Note: the PDK is modified. The flow below ran on IHP SG13G2 with a modified .lib file, in which the cells' delays, pin capacitances and power were randomly rescaled. The results are therefore not those of the original IHP SG13G2. The other PDK files (.lef, .gds, wire RC) are unchanged.

`config.mk`:
```
export PLATFORM = ihp-sg13g2
export DESIGN_NAME = reg_bank_wr_16x32
export DESIGN_NICKNAME = d
export VERILOG_FILES = /design/src/rtl/reg_bank_wr_16x32_pkg.sv /design/src/rtl/reg_bank_wr_16x32_decoder_4x16.sv /design/src/rtl/reg_bank_wr_16x32.sv
export SDC_FILE = /design/constraint.sdc
export NUM_CORES = 1
export LEC_CHECK = 0
export BUFFER_PORTS_ARGS = -buffer_cell sg13g2_buf_2
export CORE_MARGIN = 20
export CORE_UTILIZATION = 59
export DETAILED_ROUTE_END_ITERATION = 16
export GPL_ROUTABILITY_DRIVEN = 0
export HOLD_SLACK_MARGIN = 0.08
export LIB_FILES = /design/modified/sg13g2_stdcell_typ_1p20V_25C.lib
export PLACE_DENSITY_LB_ADDON = 0.15
export SYNTH_ARGS = -nofsm -noshare
export SYNTH_HDL_FRONTEND = slang
export SYNTH_HIERARCHICAL = 1
export SYNTH_SLANG_ARGS = --single-unit
export TNS_END_PERCENT = 1
```
`constraint.sdc`:
```
create_clock -name Clk -period 1.37 [get_ports Clk]
set_input_delay 0.137 -clock Clk [delete_from_list [all_inputs] [get_ports Clk]]
set_output_delay 0.137 -clock Clk [all_outputs]
set_load 0.02 [all_outputs]
```
`src/rtl/reg_bank_wr_16x32_pkg.sv`:
```
// rtl/reg_bank_wr_16x32_pkg.sv - shared constants and FSM encoding for the register bank write side
package reg_bank_wr_16x32_pkg;

    localparam int NUM_REGS = 16;
    localparam int ADDR_W   = 4;

    typedef enum logic {
        IDLE  = 1'b0,
        SCRUB = 1'b1
    } state_t;

endpackage

```
`src/rtl/reg_bank_wr_16x32_decoder_4x16.sv`:
```
// rtl/reg_bank_wr_16x32_decoder_4x16.sv - 4-to-16 one-hot decoder with enable
module decoder_4x16
    import reg_bank_wr_16x32_pkg::*;
(
    input  logic [ADDR_W-1:0]   addr,
    input  logic                en,
    output logic [NUM_REGS-1:0] onehot
);

    always_comb begin
        onehot = '0;
        if (en) begin
            onehot[addr] = 1'b1;
        end
    end

endmodule

```
`src/rtl/reg_bank_wr_16x32.sv`:
```
// rtl/reg_bank_wr_16x32.sv - write side of a 16x32 register bank with one-cycle commit and hardware scrub
module reg_bank_wr_16x32
    import reg_bank_wr_16x32_pkg::*;
#(
    parameter int WIDTH = 32
) (
    input  logic              Clk,
    input  logic              Clr,
    input  logic              wr_req,
    input  logic [3:0]        wr_addr,
    input  logic [WIDTH-1:0]  wr_data,
    output logic              wr_ready,
    input  logic              scrub_req,
    output logic              scrub_busy,
    output logic              wr_pending,
    output logic [WIDTH-1:0]  Q0,
    output logic [WIDTH-1:0]  Q1,
    output logic [WIDTH-1:0]  Q2,
    output logic [WIDTH-1:0]  Q3,
    output logic [WIDTH-1:0]  Q4,
    output logic [WIDTH-1:0]  Q5,
    output logic [WIDTH-1:0]  Q6,
    output logic [WIDTH-1:0]  Q7,
    output logic [WIDTH-1:0]  Q8,
    output logic [WIDTH-1:0]  Q9,
    output logic [WIDTH-1:0]  Q10,
    output logic [WIDTH-1:0]  Q11,
    output logic [WIDTH-1:0]  Q12,
    output logic [WIDTH-1:0]  Q13,
    output logic [WIDTH-1:0]  Q14,
    output logic [WIDTH-1:0]  Q15
);

    state_t              state;
    logic [ADDR_W-1:0]   cnt;
    logic                pend_valid;
    logic [ADDR_W-1:0]   pend_addr;
    logic [WIDTH-1:0]    pend_data;
    logic                accept;
    logic [NUM_REGS-1:0] commit_en;
    logic [NUM_REGS-1:0] clear_en;
    logic                unused_en;
    wire  [WIDTH-1:0]    q [NUM_REGS];

    assign accept     = wr_req && wr_ready;
    assign wr_pending = pend_valid;

    // wr_ready and scrub_busy are kept as flops that always mirror the state
    always_ff @(posedge Clk or negedge Clr) begin
        if (!Clr) begin
            state      <= IDLE;
            cnt        <= '0;
            wr_ready   <= 1'b1;
            scrub_busy <= 1'b0;
        end else begin
            case (state)
                IDLE: begin
                    if (scrub_req && !wr_req) begin
                        state      <= SCRUB;
                        cnt        <= 4'd1;
                        wr_ready   <= 1'b0;
                        scrub_busy <= 1'b1;
                    end
                end
                SCRUB: begin
                    if (cnt == 4'd15) begin
                        state      <= IDLE;
                        cnt        <= '0;
                        wr_ready   <= 1'b1;
                        scrub_busy <= 1'b0;
                    end else begin
                        cnt <= cnt + 4'd1;
                    end
                end
                default: begin
                    state      <= IDLE;
                    cnt        <= '0;
                    wr_ready   <= 1'b1;
                    scrub_busy <= 1'b0;
                end
            endcase
        end
    end

    always_ff @(posedge Clk or negedge Clr) begin
        if (!Clr) begin
            pend_valid <= 1'b0;
            pend_addr  <= '0;
            pend_data  <= '0;
        end else begin
            pend_valid <= accept;
            if (accept) begin
                pend_addr <= wr_addr;
                pend_data <= wr_data;
            end
        end
    end

    decoder_4x16 u_commit_dec (
        .addr   (pend_addr),
        .en     (pend_valid),
        .onehot (commit_en)
    );

    decoder_4x16 u_clear_dec (
        .addr   (cnt),
        .en     (scrub_busy),
        .onehot (clear_en)
    );

    // Entry 0 is hard-wired, so its enables go nowhere
    assign unused_en = commit_en[0] | clear_en[0];

    for (genvar k = 0; k < NUM_REGS; k++) begin : g_reg
        if (k == 0) begin : g_zero
            assign q[k] = '0;
        end else begin : g_flop
            logic [WIDTH-1:0] r;
            always_ff @(posedge Clk or negedge Clr) begin
                if (!Clr) begin
                    r <= '0;
                end else if (clear_en[k]) begin
                    r <= '0;
                end else if (commit_en[k]) begin
                    r <= pend_data;
                end
            end
            assign q[k] = r;
        end
    end

    assign Q0  = q[0];
    assign Q1  = q[1];
    assign Q2  = q[2];
    assign Q3  = q[3];
    assign Q4  = q[4];
    assign Q5  = q[5];
    assign Q6  = q[6];
    assign Q7  = q[7];
    assign Q8  = q[8];
    assign Q9  = q[9];
    assign Q10 = q[10];
    assign Q11 = q[11];
    assign Q12 = q[12];
    assign Q13 = q[13];
    assign Q14 = q[14];
    assign Q15 = q[15];

endmodule

```
`ihp-sg13g2_excerpts/config.mk`:
```
# Some lines of ihp-sg13g2/config.mk
# A value set with ?= is a default, which the design's own settings replace.
export DONT_USE_CELLS += \
sg13g2_lgcp_1 \
sg13g2_sighold \
sg13g2_slgcp_1 \
sg13g2_dfrbp_2
export CORE_MARGIN ?= 17.5
export PLACE_DENSITY ?= 0.65
export MIN_ROUTING_LAYER    ?= Metal2
export MAX_ROUTING_LAYER    ?= Metal5
```
`ihp-sg13g2_excerpts/tech.lef`:
```
# Some lines of ihp-sg13g2/lef/sg13g2_tech.lef
LAYER Metal1
  TYPE ROUTING ;
  DIRECTION HORIZONTAL ;
  PITCH 0.42 ;
  WIDTH 0.16 ;
END Metal1
LAYER Metal2
  TYPE ROUTING ;
  DIRECTION VERTICAL ;
  PITCH 0.48 ;
  WIDTH 0.20 ;
END Metal2
LAYER Metal3
  TYPE ROUTING ;
  DIRECTION HORIZONTAL ;
  PITCH 0.42 ;
  WIDTH 0.20 ;
END Metal3
LAYER Metal4
  TYPE ROUTING ;
  DIRECTION VERTICAL ;
  PITCH 0.48 ;
  WIDTH 0.20 ;
END Metal4
LAYER Metal5
  TYPE ROUTING ;
  DIRECTION HORIZONTAL ;
  PITCH 0.42 ;
  WIDTH 0.20 ;
END Metal5
# Some lines of ihp-sg13g2/lef/sg13g2_stdcell.lef
SITE CoreSite
  CLASS CORE ;
  SIZE 0.48 BY 3.78 ;
END CoreSite
```
`ihp-sg13g2_excerpts/setRC.tcl`:
```
# Some lines of ihp-sg13g2/setRC.tcl
# kohm/um and pF/um, for estimates until the routed wires are extracted.
set_layer_rc -layer Metal2 -resistance 2.53519E-03 -capacitance 1.69121E-04
set_layer_rc -layer Metal3 -resistance 1.54329E-03 -capacitance 1.82832E-04
set_layer_rc -layer Metal4 -resistance 6.31424E-04 -capacitance 1.66454E-04
set_layer_rc -layer Metal5 -resistance 6.84051E-04 -capacitance 8.57431E-05
set_wire_rc -signal -resistance 2.07259E-03 -capacitance 1.73072E-04
set_wire_rc -clock -resistance 2.48603E-03 -capacitance 1.44812E-04
```
`ihp-sg13g2_excerpts/modified/cells.lib`:
```
/* modified .lib: these are not the original PDK's values */
/* Excerpt of the modified library that the flow read. It holds, for a selection of cell families,
   the type with the most total area after synthesis (run 1). It also covers part of the worst setup
   path after layout (run 1). Delay tables are given for some arcs of that path, cut to the rows and
   columns near its slews and loads. Of an arc's conditions, only those that set its delay on the
   path are kept. The other tables are samples, cut to their first index points. Other cells,
   attributes and tables are omitted. */
/* /design/modified/sg13g2_stdcell_typ_1p20V_25C.lib (modified) */
library (sg13g2_stdcell_typ_1p20V_25C) {
  delay_model : table_lookup;
  capacitive_load_unit (1,pf);
  leakage_power_unit : "1pW";
  time_unit : "1ns";
  voltage_unit : "1V";
  nom_voltage : 1.2;
  power_lut_template (POWER_7x7ds1) {
    variable_1 : input_transition_time;
    variable_2 : total_output_net_capacitance;
  }
  lu_table_template (TIMING_DELAY_7x7ds1) {
    variable_1 : input_net_transition;
    variable_2 : total_output_net_capacitance;
  }
  power_lut_template (passive_POWER_7x1ds1) {
    variable_1 : input_transition_time;
  }
  cell (sg13g2_a21oi_1) {
    area : 9.072;
    cell_leakage_power : 89.2921;
    pin (Y) {
      direction : "output";
      function : "!((A1*A2)+B1)";
      timing () {
        related_pin : "B1";
        timing_sense : negative_unate;
        timing_type : combinational;
        when : "(A1 * !A2)";
        cell_fall (TIMING_DELAY_7x7ds1) {
          index_1 ("0.0186, 0.0966");
          index_2 ("0.001, 0.0234");
          values ( \
            "0.0155828, 0.0520472", \
            "0.0308339, 0.0843661" \
          );
        }
      }
      internal_power () {
        related_pin : "B1";
        rise_power (POWER_7x7ds1) {
          index_1 ("0.0186, 0.0966");
          index_2 ("0.001, 0.0234, 0.039");
          values ( \
            "0.0020284, 0.00243311, 0.00239577", \
            "0.00197463, 0.00220801, 0.00225145" \
          );
        }
      }
    }
    pin (A1) {
      direction : "input";
      capacitance : 0.0020796;
      rise_capacitance : 0.00206028;
      fall_capacitance : 0.00209892;
    }
    pin (A2) {
      direction : "input";
      capacitance : 0.00210415;
      rise_capacitance : 0.00213612;
      fall_capacitance : 0.00207218;
    }
    pin (B1) {
      direction : "input";
      capacitance : 0.00198602;
      rise_capacitance : 0.00203467;
      fall_capacitance : 0.00193738;
    }
  }
  cell (sg13g2_and2_1) {
    area : 9.072;
    cell_leakage_power : 94.9509;
    pin (X) {
      direction : "output";
      function : "(A*B)";
      timing () {
        related_pin : "A";
        timing_sense : positive_unate;
        timing_type : combinational;
        cell_rise (TIMING_DELAY_7x7ds1) {
          index_1 ("0.0186, 0.0966, 0.174");
          index_2 ("0.001, 0.0234, 0.039");
          values ( \
            "0.0358006, 0.0729443, 0.0965439", \
            "0.0531831, 0.0908523, 0.114411", \
            "0.0645899, 0.102705, 0.126386" \
          );
        }
      }
    }
    pin (A) {
      direction : "input";
      capacitance : 0.00170352;
      rise_capacitance : 0.00170473;
      fall_capacitance : 0.0017023;
    }
    pin (B) {
      direction : "input";
      capacitance : 0.0016992;
      rise_capacitance : 0.00173496;
      fall_capacitance : 0.00166344;
    }
  }
  cell (sg13g2_buf_1) {
    area : 7.2576;
    pin (X) {
      direction : "output";
      function : "A";
      timing () {
        related_pin : "A";
        timing_sense : positive_unate;
        timing_type : combinational;
        cell_rise (TIMING_DELAY_7x7ds1) {
          index_1 ("0.0186, 0.0966, 0.174");
          index_2 ("0.0234, 0.039, 0.0648");
          values ( \
            "0.0910989, 0.125524, 0.182347", \
            "0.11789, 0.152371, 0.209105", \
            "0.134915, 0.169331, 0.22616" \
          );
        }
      }
    }
    pin (A) {
      direction : "input";
      capacitance : 0.00219549;
      rise_capacitance : 0.00222395;
      fall_capacitance : 0.00216703;
    }
  }
  cell (sg13g2_buf_4) {
    area : 14.5152;
    cell_leakage_power : 273.257;
    pin (X) {
      direction : "output";
      function : "A";
    }
    pin (A) {
      direction : "input";
      capacitance : 0.00359109;
      rise_capacitance : 0.00374342;
      fall_capacitance : 0.00343876;
    }
  }
  cell (sg13g2_dfrbpq_1) {
    area : 48.9888;
    cell_leakage_power : 245.048;
    pin (Q) {
      direction : "output";
      function : "IQ";
      timing () {
        related_pin : "CLK";
        timing_sense : non_unate;
        timing_type : rising_edge;
        cell_rise (TIMING_DELAY_7x7ds1) {
          index_1 ("0.0186, 0.0966");
          index_2 ("0.001, 0.0234, 0.039");
          values ( \
            "0.118797, 0.168383, 0.201303", \
            "0.147351, 0.197374, 0.230382" \
          );
        }
      }
    }
    pin (CLK) {
      direction : "input";
      capacitance : 0.0026035;
      rise_capacitance : 0.00279119;
      fall_capacitance : 0.00238453;
      internal_power () {
        rise_power (passive_POWER_7x1ds1) {
          index_1 ("0.0186, 0.0966");
          values ( \
            "0.00972118, 0.00938124" \
          );
        }
      }
    }
    pin (D) {
      direction : "input";
      capacitance : 0.00133444;
      rise_capacitance : 0.00132496;
      fall_capacitance : 0.00134394;
    }
    pin (RESET_B) {
      direction : "input";
      capacitance : 0.00478146;
      rise_capacitance : 0.00479079;
      fall_capacitance : 0.00477368;
    }
    ff (IQ,IQN) {
      clear : "RESET_B'";
      clocked_on : "CLK";
      next_state : "D";
    }
  }
  cell (sg13g2_inv_1) {
    area : 5.4432;
    cell_leakage_power : 46.6224;
    pin (Y) {
      direction : "output";
      function : "!(A)";
      timing () {
        related_pin : "A";
        timing_sense : negative_unate;
        timing_type : combinational;
        cell_rise (TIMING_DELAY_7x7ds1) {
          index_1 ("0.0186, 0.0966");
          index_2 ("0.001, 0.0234");
          values ( \
            "0.0168631, 0.0696155", \
            "0.0326634, 0.104451" \
          );
        }
      }
    }
    pin (A) {
      direction : "input";
      capacitance : 0.00286745;
      rise_capacitance : 0.0029192;
      fall_capacitance : 0.00281571;
    }
  }
  cell (sg13g2_mux2_2) {
    area : 19.9584;
    cell_leakage_power : 241.248;
    pin (X) {
      direction : "output";
      function : "(!S*A0)+(S*A1)";
      timing () {
        related_pin : "A0";
        timing_sense : positive_unate;
        timing_type : combinational;
        cell_rise (TIMING_DELAY_7x7ds1) {
          index_1 ("0.0186, 0.0966, 0.174");
          index_2 ("0.001, 0.0468, 0.078");
          values ( \
            "0.0666084, 0.124144, 0.156861", \
            "0.0944899, 0.152356, 0.185019", \
            "0.114745, 0.173827, 0.206479" \
          );
        }
      }
    }
    pin (A0) {
      direction : "input";
      capacitance : 0.00274436;
      rise_capacitance : 0.00278343;
      fall_capacitance : 0.00270527;
    }
    pin (A1) {
      direction : "input";
      capacitance : 0.00284652;
      rise_capacitance : 0.00288573;
      fall_capacitance : 0.0028073;
    }
    pin (S) {
      direction : "input";
      capacitance : 0.00499176;
      rise_capacitance : 0.00503771;
      fall_capacitance : 0.00494579;
    }
  }
  cell (sg13g2_nand2_1) {
    area : 7.2576;
    pin (Y) {
      direction : "output";
      function : "!(A*B)";
      timing () {
        related_pin : "B";
        timing_sense : negative_unate;
        timing_type : combinational;
        cell_fall (TIMING_DELAY_7x7ds1) {
          index_1 ("0.0966, 0.174");
          index_2 ("0.001, 0.0234");
          values ( \
            "0.0340258, 0.0940842", \
            "0.0421636, 0.111925" \
          );
        }
      }
    }
    pin (A) {
      direction : "input";
      capacitance : 0.00216445;
      rise_capacitance : 0.00219573;
      fall_capacitance : 0.00213317;
    }
    pin (B) {
      direction : "input";
      capacitance : 0.00223359;
      rise_capacitance : 0.00232202;
      fall_capacitance : 0.00214515;
    }
  }
  cell (sg13g2_nand2b_1) {
    area : 9.072;
    cell_leakage_power : 60.4505;
    pin (Y) {
      direction : "output";
      function : "!(!A_N*B)";
      internal_power () {
        related_pin : "B";
        rise_power (POWER_7x7ds1) {
          index_1 ("0.0186, 0.0966");
          index_2 ("0.001, 0.0234");
          values ( \
            "0.0013241, 0.00142334", \
            "0.00123034, 0.00133785" \
          );
        }
      }
    }
    pin (A_N) {
      direction : "input";
      capacitance : 0.00168163;
      rise_capacitance : 0.00170407;
      fall_capacitance : 0.0016592;
    }
    pin (B) {
      direction : "input";
      capacitance : 0.00226903;
      rise_capacitance : 0.00235778;
      fall_capacitance : 0.00218028;
    }
  }
  cell (sg13g2_nor2_1) {
    area : 7.2576;
    cell_leakage_power : 77.1189;
    pin (Y) {
      direction : "output";
      function : "!(A+B)";
      timing () {
        related_pin : "A";
        timing_sense : negative_unate;
        timing_type : combinational;
        cell_rise (TIMING_DELAY_7x7ds1) {
          index_1 ("0.0186, 0.0966");
          index_2 ("0.001, 0.0234, 0.039");
          values ( \
            "0.0247493, 0.102021, 0.154991", \
            "0.0387103, 0.120384, 0.173531" \
          );
        }
      }
    }
    pin (A) {
      direction : "input";
      capacitance : 0.00215888;
      rise_capacitance : 0.00213865;
      fall_capacitance : 0.00217912;
    }
    pin (B) {
      direction : "input";
      capacitance : 0.00207253;
      rise_capacitance : 0.00212487;
      fall_capacitance : 0.00202019;
    }
  }
  cell (sg13g2_o21ai_1) {
    area : 9.072;
    cell_leakage_power : 64.5864;
    pin (Y) {
      direction : "output";
      function : "!((A1+A2)*B1)";
      timing () {
        related_pin : "A1";
        timing_sense : negative_unate;
        timing_type : combinational;
        cell_rise (TIMING_DELAY_7x7ds1) {
          index_1 ("0.0186, 0.0966, 0.174");
          index_2 ("0.001, 0.0234");
          values ( \
            "0.0334207, 0.111813", \
            "0.0476741, 0.128016", \
            "0.056942, 0.141882" \
          );
        }
      }
    }
    pin (A1) {
      direction : "input";
      capacitance : 0.0030344;
      rise_capacitance : 0.00311776;
      fall_capacitance : 0.00295103;
    }
    pin (A2) {
      direction : "input";
      capacitance : 0.00300654;
      rise_capacitance : 0.00317479;
      fall_capacitance : 0.00283829;
    }
    pin (B1) {
      direction : "input";
      capacitance : 0.00288867;
      rise_capacitance : 0.00296966;
      fall_capacitance : 0.00280768;
    }
  }
  cell (sg13g2_tielo) {
    area : 7.2576;
    cell_leakage_power : 31.2379;
    pin (L_LO) {
      direction : "output";
      function : "0";
    }
  }
  cell (sg13g2_xnor2_1) {
    area : 14.5152;
    cell_leakage_power : 120.756;
    pin (Y) {
      direction : "output";
      function : "!(A^B)";
      timing () {
        related_pin : "A";
        timing_sense : non_unate;
        timing_type : combinational;
        cell_rise (TIMING_DELAY_7x7ds1) {
          index_1 ("0.0186, 0.0966, 0.174");
          index_2 ("0.001, 0.0234");
          values ( \
            "0.0348135, 0.119306", \
            "0.0524402, 0.139893", \
            "0.0633902, 0.157675" \
          );
        }
      }
    }
    pin (A) {
      direction : "input";
      capacitance : 0.00505961;
      rise_capacitance : 0.00508948;
      fall_capacitance : 0.00502974;
    }
    pin (B) {
      direction : "input";
      capacitance : 0.00457948;
      rise_capacitance : 0.00459865;
      fall_capacitance : 0.00456031;
    }
  }
}
```
# results with the modified .lib
Cells and area after synthesis (run 1), for the excerpt's cell types
{ "synth_cell_usage": {"columns": ["cell", "n", "area_um2"], "rows": [
  ["dfrbpq_1", 524, 25670.1],
  ["nand2b_1", 486, 4409.0],
  ["a21oi_1", 482, 4372.7],
  ["nand2_1", 487, 3534.5],
  ["buf_4", 117, 1698.3],
  ["mux2_2", 36, 718.5],
  ["buf_1", 32, 232.2],
  ["nor2_1", 19, 137.9],
  ["xnor2_1", 2, 29.0],
  ["and2_1", 3, 27.2],
  ["o21ai_1", 2, 18.1],
  ["inv_1", 2, 10.9],
  ["tielo", 1, 7.3],
  ["other types (15)", 150, 1861.5],
  ["all cells", 2343, 42727.3]
]} }

Worst setup path after layout (run 1), arc by arc
Extracted parasitics: loads include the wires, and delays are computed at the effective capacitance, not at the whole load.
{ "layout_launch": {"kind": "register to register", "launch_clk_at_ns": 0.3083} }
{ "layout_path_arcs": {"columns": ["cell", "arc", "edge_in_out", "input_wire_delay_ns", "input_transition_ns", "output_load_pF", "arc_delay_ns", "t_out_ns"], "rows": [
  ["dfrbpq_1", "CLK to Q", "rise to rise", 0.0000, 0.0193, 0.0112, 0.1416, 0.4499],
  ["buf_1", "A to X", "rise to rise", 0.0000, 0.0415, 0.0332, 0.1204, 0.5704],
  ["nand2_1", "B to Y", "rise to fall", 0.0004, 0.1114, 0.0121, 0.0663, 0.6370],
  ["nor2_1", "A to Y", "fall to rise", 0.0001, 0.0537, 0.0250, 0.1156, 0.7527],
  ["buf_8", "A to X", "rise to rise", 0.0002, 0.1293, 0.0260, 0.0900, 0.8430],
  ["buf_1", "A to X", "rise to rise", 0.0002, 0.0244, 0.0326, 0.1128, 0.9560],
  ["buf_1", "A to X", "rise to rise", 0.0009, 0.1093, 0.0260, 0.1262, 1.0831],
  ["buf_1", "A to X", "rise to rise", 0.0004, 0.0886, 0.0283, 0.1258, 1.2093],
  ["a21oi_1", "B1 to Y", "rise to fall", 0.0003, 0.0961, 0.0044, 0.0388, 1.2484]
]} }
{ "layout_capture": {"t_arrival_ns": 1.2485, "t_required_ns": 1.5851, "slack_ns": 0.3366} }

# results with the modified .lib
==> results of run 1 <==
## stage by stage
step	cell area [um^2]	cells
after floorplan	42900	2372
after CTS	52600	3187
final	52600	3187
after global routing	52600	3187
after global placement	47500	3047
after detailed placement	47500	3048
## layer usage
layer	up-vias	routed length, um
Metal5	-	9
Metal4	2	4420
Metal3	594	50500
Metal2	9375	53700
Metal1	9574	-
## final cells by class
type,instances,area (um^2),share of cell area [%]
multi-input combinational,1544,13600,25.8
clock buffer,97,4380,8.32
sequential,524,25700,48.8
timing repair buffer,987,8720,16.6
inverter,2,10.9,0.0207
tie,32,232,0.442
clock inverter,1,10.9,0.0207
## what timing repair did
action | CTS | global route
hold buffers | 41 | 0
endpoints found under the hold margin | 44 | 0
setup buffers | 0 | 0
## worst reg2reg max path, stage delays in order (launching register included)
cell      delay [ns]
dfrbpq_1        0.14
buf_1           0.12
nand2_1         0.07
nor2_1          0.12
buf_8           0.09
buf_1           0.11
buf_1           0.13
buf_1           0.13
a21oi_1         0.04
## final timing paths
| check | end | cells past startpoint | slack [ns] | startpoint |
|---|---|---|---|---|
| hold / removal | Q4[3]$_DFFE_PN0P_ | 2 | 0.17 | Clr |
| hold reg to reg | Q10[3]$_DFFE_PN0P_ | 2 | 0.20 | Q10[3]$_DFFE_PN0P_ |
| max in group asynchronous | Q15[19]$_DFFE_PN0P_ | 4 | 0.74 | Clr |
| min in group Clk | Q10[3]$_DFFE_PN0P_ | 2 | 0.20 | Q10[3]$_DFFE_PN0P_ |
| setup / recovery | Q13[9]$_DFFE_PN0P_ | 8 | 0.34 | cnt[2]$_DFFE_PN0P_ |
| setup reg to reg | Q13[9]$_DFFE_PN0P_ | 8 | 0.34 | cnt[2]$_DFFE_PN0P_ |
## flip-flops by register name, indices dropped and copies added, names as in the netlist, 4 cells and up
name and flops:
Q1 32, Q10 32, Q11 32, Q12 32
Q13 32, Q14 32, Q15 32, Q2 32
Q3 32, Q4 32, Q5 32, Q6 32
Q7 32, Q8 32, Q9 32, cnt 4
pend_addr 4, pend_data 32
## report_power, final
group | switching (uW) | total [uW] | internal, uW
combinational | 7450 | 11800 | 4310
clock | 4670 | 13800 | 9100
sequential | 2440 | 27000 | 24600
==> metrics.md, run 1 <==
| Metric | Value |
|---|---|
| RSZ-0062 raised after global routing | `false` |
| Port buffer count | `522` |
| IO Count | `555` |
| Inserted Clock Buffers | `83` |
| Crit path capture type | `flop` |
| CTS sink cnt | `524` |
| Leak | `0.930 uW` |
| Fin crit period | `1.03 ns` |
| CTS Buffer Depth | `3` |
| Starting DRT DRC Count | `1221` |
| First-pass GRT wire length | `156000 um` |
| Core area | `71100 um^2` |
| Final Core Density | `74.0%` |
| Hold WS | `0.170 ns` |
| Hold crit path type | `input port to async pin` |
| Final setup viols | `0` |
| WP data required | `1.59 ns` |
| Max Clock Skew | `0.00621 ns` |
| Post-CTS Resized | `0` |
| Max incr delay on CP | `0.14 ns` |
| Root Driver | `buf_8` |
| Avg Inst Size Synth | `18.2 um^2` |
| Final WL | `109000 um` |
| Die Wd | `309 um` |
| Share of layout cells above drive strength 1 | `21.8%` |
| Final worst path period share | `75.4%` |
| First-pass DRT Iterations | `4` |
| Layout area overhead | `23.2%` |
| Post-Syn Instances | `2341` |
| CTS tree | `built` |
| Tapcells | `0` |
| WP buf/inv | `5` |
| Setup WS post-layout | `0.337 ns` |
| Clock Latency Late Sink | `0.31 ns` |
| Initial antenna violation count | `0` |
| IR drop worst, VDD | `19.5 mV` |
| Hold violation total from the final report | `0` |
| Status | `complete, but fails checks` |
| Slew HR | `86.5%` |
| Busiest grt layer | `Metal2` |
| ANT nets after route | `0` |
| Metal2 Usage GRT | `33.9%` |
| Fin nets | `3214` |
| CP top delay family | `buffers and inverters` |
| Metal3 track demand over resource | `23.8%` |
| Most common cell after layout, fill and taps aside | `buf_2` |
| Cell area power density | `1000 nW/um^2` |
| Grt ovf | `0` |
| Initial Util | `60.0%` |
| WP data arrival | `1.25 ns` |
| Vias in the first global route | `19500` |
| Worst-margin pin slew | `0.338 ns` |
| Fillers | `2967` |
| FMAX | `968 MHz` |
| Max-fanout violation count | `1` |
| Commonest non-fill, non-tap cells in the layout | `buf_2 (541), dfrbpq_1 (524), nand2_1 (487)` |
| CP max FO | `8` |
| Pwr Total | `52600 uW` |
| N_diodes | `0` |
| Setup TNS | `0 ns` |
| Failing checks | `max-fanout violations` |
| Fin. max-slew vios | `0` |
| Hpwl dp | `85000 um` |
| Routed wire length per instance | `34.1 um` |
| Grt Metal4 use | `0.560%` |
| YS warnings | `5` |
| Setup crit start kind | `flop` |
| Top cell by count, worst path | `buf_1` |
| H-tree Lvls | `4` |
| Max-Cap Viols | `0` |
| Pin count of the biggest net entering global routing | `17` |
| Worst Setup Path Type | `flop to flop` |
| CTS clk-pin slew, worst paths | `0.02 ns` |
| Mapped cell area | `42700 um^2` |
| Place WS | `0.358 ns` |
| Via density per instance | `6.13` |
| Tot GR Track Use | `14.3%` |
| Via count | `19500` |
| Area of the die | `95500 um^2` |
| Cell Chain, Critical Path | `buf_1, nand2_1, nor2_1, buf_8, buf_1, buf_1, buf_1, a21oi_1` |
| Slowest cell on crit path | `dfrbpq_1` |
| FP Rows | `70` |
| Vert. Die Dim | `309 um` |
| Drt drc | `0` |
No activity file was read; power rests on OpenSTA's default activity.
==> run 2: changes to the inputs <==
--- a/config.mk
+++ b/config.mk
@@ -7,7 +7,7 @@
 export LEC_CHECK = 0
 export BUFFER_PORTS_ARGS = -buffer_cell sg13g2_buf_2
 export CORE_MARGIN = 20
-export CORE_UTILIZATION = 59
+export CORE_UTILIZATION = 49
 export DETAILED_ROUTE_END_ITERATION = 16
 export GPL_ROUTABILITY_DRIVEN = 0
 export HOLD_SLACK_MARGIN = 0.08
==> constraint.sdc (replaced) <==
create_clock -name Clk -period 0.88 [get_ports Clk]
set_input_delay 0.088 -clock Clk [delete_from_list [all_inputs] [get_ports Clk]]
set_output_delay 0.088 -clock Clk [all_outputs]
set_load 0.02 [all_outputs]
# results with the modified .lib
==> run 2 against run 1 <==
  * The run still ends with max-fanout violations unresolved
  * Setup slack worse by 0.30 ns
  * Clock-buffer cell count stayed put
  * Register-to-register slack worse by 0.29 ns
  * Combinational power is 57% higher
  * Critical endpoint is now pend_data[26]$_DFFE_PN0P_
  * Highest routed layer unchanged
==> metrics.md, run 2 (synthesis results as in run 1) <==
| Metric | Value |
|---|---|
| IO Count | `555` |
| Top cell by count, worst path | `dlygate4sd3_1` |
| Initial antenna violation count | `0` |
| Via count | `19100` |
| FMAX | `1180 MHz` |
| Starting DRT DRC Count | `965` |
| CP top delay family | `buffers and inverters` |
| First-pass DRT Iterations | `5` |
| Vias in the first global route | `19700` |
| CP max FO | `6` |
| FP Rows | `77` |
| Layout area overhead | `26.4%` |
| Core area | `85800 um^2` |
| RSZ-0062 raised after global routing | `true` |
| Drt drc | `0` |
| Share of layout cells above drive strength 1 | `25.6%` |
| Setup crit start kind | `input port` |
| Die Wd | `335 um` |
| Hold crit path type | `flop to flop` |
| Worst Setup Path Type | `input port to flop` |
| WP data required | `1.03 ns` |
| Initial Util | `49.8%` |
| First-pass GRT wire length | `158000 um` |
| Place WS | `-0.0173 ns` |
| Port buffer count | `522` |
| Cell area after placement | `48800 um^2` |
| Status | `complete, but fails checks` |
| Pin count of the biggest net entering global routing | `17` |
| Area of the die | `112000 um^2` |
| Tapcells | `0` |
| Crit path capture type | `flop` |
| Slew HR | `88.7%` |
| Max incr delay on CP | `0.30 ns` |
| Vert. Die Dim | `335 um` |
| Cell area power density | `1520 nW/um^2` |
| Routed wire length per instance | `33.9 um` |
| Final setup viols | `0` |
| ANT nets after route | `0` |
| Worst-margin pin slew | `0.282 ns` |
| Max Clock Skew | `0.00606 ns` |
| Metal3 wire len | `52000 um` |
| WP data arrival | `1.00 ns` |
| Leak | `1.39 uW` |
| Inserted Clock Buffers | `83` |
| Setup WS post-layout | `0.0354 ns` |
| Commonest non-fill, non-tap cells in the layout | `buf_2 (605), dfrbpq_1 (523), nand2_1 (487)` |
| Setup Fix Bufs, Post-CTS | `0` |
| Fin nets | `3254` |
| Clock Latency Late Sink | `0.24 ns` |
| CTS tree | `built` |
| WP buf/inv | `3` |
| CTS clk-pin slew, worst paths | `0.02 ns` |
| Root Driver | `buf_16` |
| N_diodes | `0` |
| Fin. max-slew vios | `0` |
| Most common cell after layout, fill and taps aside | `buf_2` |
| R2r startpoint | `wr_pending$_DFF_PN0_` |
| Fin crit period | `0.845 ns` |
| Max-fanout violation count | `1` |
| Grt ovf | `0` |
| Crit path launch | `wr_req` |
| Hpwl dp | `87600 um` |
| Metal2 wire length | `54400 um` |
| CTS sink cnt | `524` |
| R2r setup slk | `0.05 ns` |
| H-tree Lvls | `4` |
| FF-to-FF End | `Q3[26]$_DFFE_PN0P_` |
| Max-Cap Viols | `0` |
| Tot GR Track Use | `12.3%` |
| Design area | `54000 um^2` |
| Worst Min Path Start | `Q13[23]$_DFFE_PN0P_` |
| Top sig layer | `Metal5` |
| Hold worst-path end | `Q13[23]$_DFFE_PN0P_` |
| Routed wl Metal4 | `3130 um` |
| Worst reg2reg path depth | `7` |
| Final WL | `110000 um` |
| CTS Buffer Depth | `3` |
| Cell Chain, Critical Path | `dlygate4sd3_1, buf_2, nor2b_2, mux2_2, dlygate4sd3_1` |
| Hold depth | `2` |
| Hold violation total from the final report | `0` |
| IR drop worst, VDD | `35.2 mV` |
| Slowest cell on crit path | `dlygate4sd3_1` |
| Failing checks | `max-fanout violations` |
| Final worst path period share | `96.0%` |
| Via density per instance | `5.91` |
-- run 2: metrics by stage --
stage	instances	setup TNS [ns]	hold slack (ns)	power (uW)	util (%)
finish	3227	0	0.204	82200	62.9
global route	3227	-0.00167	0.186	85400	62.9
CTS	3227	0	0.170	82400	62.9
detailed placement	3085	-0.102	0.201	60600	56.9
global placement	3083	0	0.198	60100	56.9
floorplan	2372	0	0.162	51200	-
-- run 2: power breakdown --
| part | switching (uW) | total [uW] | internal [uW] |
|---|---|---|---|
| registers | 3800 | 42100 | 38300 |
| clock network | 7280 | 21500 | 14300 |
| logic | 11500 | 18500 | 7030 |
-- run 2: area by class of cell --
cell class | count | area [um^2]
clock buffers | 97 | 4400
repair buffers | 1027 | 10100
fillers | 4220 | 31800
clock inverters | 1 | 10.9
multi-input cells | 1544 | 13600
flip-flops and latches | 524 | 25700
tie cells | 32 | 232
inverters | 2 | 10.9
-- run 2: worst min-delay path, delay by kind of cell, from the launching register on --
family	cells	cell delay, ns
AOI/OAI and AO/OA	1	0.03
DFF	1	0.13
and+or+nand+nor	1	0.02
-- run 2: worst max path at each step --
| stage | end | slack (ns) | depth (start not counted) |
|---|---|---|---|
| after floorplan | Q3[12]$_DFFE_PN0P_ | 0.25 | 6 |
| after global placement | Q4[25]$_DFFE_PN0P_ | 0.04 | 6 |
| after detailed placement | Q11[20]$_DFFE_PN0P_ | -0.02 | 5 |
| after CTS | Q3[26]$_DFFE_PN0P_ | 0.01 | 7 |
| after global routing | Q2[27]$_DFFE_PN0P_ | -0.002 | 6 |
| final | pend_data[26]$_DFFE_PN0P_ | 0.04 | 5 |
-- run 2: layer usage --
layer | track usage [%] | vias up
Metal1 | - | 9659
Metal2 | 28.4 | 9057
Metal3 | 21.1 | 359
Metal4 | 0.299 | 4
Metal5 | 0 | -
-- run 2: repair_timing --
| item | CTS | global route |
|---|---|---|
| resized for setup | 0 | 9 |
| hold buffers | 44 | 0 |
| endpoints found under the setup margin | 0 | 88 |
| hold endpoints to repair | 43 | 0 |
==> run 3: changes to the inputs <==
--- a/config.mk
+++ b/config.mk
@@ -13,6 +13,7 @@
 export HOLD_SLACK_MARGIN = 0.08
 export LIB_FILES = /design/modified/sg13g2_stdcell_typ_1p20V_25C.lib
 export PLACE_DENSITY_LB_ADDON = 0.15
+export RECOVER_POWER = 25
 export SYNTH_ARGS = -nofsm -noshare
 export SYNTH_HDL_FRONTEND = slang
 export SYNTH_HIERARCHICAL = 1
# results with the modified .lib
==> run 3 against run 2 <==
  * Clock skew about the same
  * Largest cell class unchanged
  * First-iteration DRC count increased by 3.3%
  * Non-clock buffer count unchanged
  * The flow still finishes with violations (max-fanout violations)
  * Power about the same
  * Setup slack got worse by 0.0061 ns
  * Clock power about the same
  * Largest power group unchanged
  * Register-to-register slack improved by 0.02 ns
==> metrics.md, run 3 (synthesis results as in run 1) <==
| Metric | Value |
|---|---|
| Fin nets | `3254` |
| Die Wd | `335 um` |
| Switching power | `22500 uW` |
| WP data arrival | `0.96 ns` |
| Internal | `59600 uW` |
| Worst reg2reg path depth | `7` |
| Vert. Die Dim | `335 um` |
| Metal2 Usage GRT | `28.4%` |
| H-tree Lvls | `4` |
| Routed wire length per instance | `34.0 um` |
| CP max FO | `8` |
| Root Driver | `buf_16` |
| WP data required | `0.99 ns` |
| Max Clock Skew | `0.00615 ns` |
| Inserted Clock Buffers | `83` |
| Hold crit path type | `flop to flop` |
| Worst-margin pin slew | `0.324 ns` |
| Max-Cap Viols | `0` |
| Initial Util | `49.8%` |
| Slew HR | `87.1%` |
| Via count | `19200` |
| First-pass DRT Iterations | `6` |
| First-pass GRT wire length | `158000 um` |
| Initial antenna violation count | `0` |
| Worst Min Path Start | `Q13[23]$_DFFE_PN0P_` |
| Grt Metal4 use | `0.299%` |
| Core area | `85800 um^2` |
| Clock Latency Late Sink | `0.24 ns` |
| Fin crit period | `0.851 ns` |
| Clock power share | `26.3%` |
| Final WL | `110000 um` |
| Max-fanout violation count | `1` |
| FF-to-FF End | `Q3[26]$_DFFE_PN0P_` |
| Reg area | `25700 um^2` |
| Cell area after placement | `48800 um^2` |
| Combinational Power Share | `22.5%` |
| IO Count | `555` |
| CTS Buffer Depth | `3` |
| Vias in the first global route | `19700` |
| Cell area power density | `1530 nW/um^2` |
| Port buffer count | `522` |
| Worst Setup Path Type | `input port to async pin` |
| CTS tree | `built` |
| Switching part of the total | `27.4%` |
| Crit path capture type | `async pin` |
| Failing checks | `max-fanout violations` |
| Area of the die | `112000 um^2` |
| CTS clk-pin slew, worst paths | `0.02 ns` |
| FP Rows | `77` |
| Sequential Power Share | `51.3%` |
| Busiest grt layer | `Metal2` |
| N_diodes | `0` |
| Design area | `53800 um^2` |
| R2r setup slk | `0.07 ns` |
| Tot GR Track Use | `12.3%` |
| Hpwl dp | `87600 um` |
| FMAX | `1180 MHz` |
| Commonest non-fill, non-tap cells in the layout | `buf_2 (575), dfrbpq_1 (523), nand2_1 (487)` |
| Leak | `1.39 uW` |
| Status | `complete, but fails checks` |
| Fin. max-slew vios | `0` |
| Final worst path period share | `96.7%` |
| Pin count of the biggest net entering global routing | `17` |
| Drt drc | `0` |
| Via density per instance | `5.94` |
| Grt ovf | `0` |
| CTS sink cnt | `524` |
| Metal3 track demand over resource | `21.1%` |
| Final setup viols | `0` |
| ANT nets after route | `0` |
| Layout area overhead | `25.9%` |
| IR drop worst, VDD | `35.2 mV` |
| Hold violation total from the final report | `0` |
| Most common cell after layout, fill and taps aside | `buf_2` |
| Multi-input gate area | `13600 um^2` |
| Share of layout cells above drive strength 1 | `24.2%` |
| Tapcells | `0` |
| Setup TNS | `0 ns` |
| R2r startpoint | `wr_pending$_DFF_PN0_` |
| Starting DRT DRC Count | `997` |
| RSZ-0062 raised after global routing | `true` |
| Hold worst-path end | `Q13[23]$_DFFE_PN0P_` |
| Fillers | `4248` |
| Setup crit start kind | `input port` |
| Hold depth | `2` |
-- run 3: cell types whose count changed in the layout (fill, tap and decap cells not counted) --
cell	before	now
buf_1	303	347
buf_2	605	575
buf_4	13	6
buf_8	62	55
-- run 3: power groups by stage --
stage	registers [uW]	logic (uW)	clock network [uW]
2_1_floorplan	44200	6920	0
3_3_place_gp	42100	18000	0
3_5_place_dp	42200	18400	0
4_1_cts	42100	18700	21600
5_1_grt	42800	20200	22400
6_report	42100	18400	21600
-- run 3: worst max-delay path by stage --
stage | slack [ns] | end | depth (start not counted) | from
6_report | 0.03 | Q6[31]$_DFFE_PN0P_ | 4 | Clr
5_1_grt | -0.002 | Q7[24]$_DFFE_PN0P_ | 4 | Clr
4_1_cts | 0.01 | Q3[26]$_DFFE_PN0P_ | 7 | pend_addr[1]$_DFFE_PN0P_
3_5_place_dp | -0.02 | Q11[20]$_DFFE_PN0P_ | 5 | Clr
3_3_place_gp | 0.04 | Q4[25]$_DFFE_PN0P_ | 6 | pend_addr[3]$_DFFE_PN0P_
2_1_floorplan | 0.25 | Q3[12]$_DFFE_PN0P_ | 6 | wr_pending$_DFF_PN0_
-- run 3: per-stage QoR --
step	std cells	power, uW	worst slack, ns	util (%)	hold WS [ns]
after floorplan	2372	51200	0.252	-	0.162
after global placement	3083	60100	0.0413	56.9	0.198
after detailed placement	3085	60600	-0.0173	56.9	0.201
after CTS	3227	82400	0.0109	62.9	0.170
after global routing	3227	85300	-0.00167	62.7	0.213
final	3227	82100	0.0293	62.7	0.204
-- run 3: timing repair --
item,CTS,global route
hold endpoints to repair,43,0
setup buffers,0,0
gates resized for setup,0,9
hold buffers,44,0
endpoints found under the setup margin,0,88
-- run 3: final cells by class --
cell class                 instances  area share [%]
tie                               32           0.432
clock buffer                      97            8.18
sequential                       524            47.7
inverter                           2          0.0202
clock inverter                     1          0.0202
timing repair buffer            1027            18.3
multi-input combinational       1544            25.3
-- run 3: layer usage --
metal / share of wire (%) / vias up / wire length (um)
Metal1: - / 9663 / -
Metal2: 50 / 9141 / 54500
Metal3: 48 / 366 / 52200
Metal4: 2.7 / 2 / 2980
Metal5: 0.0082 / - / 9
-- run 3: worst max-delay path: stages --
cell and delay, ns:
buf_1 0.25, buf_1 0.23, buf_1 0.19, buf_1 0.20
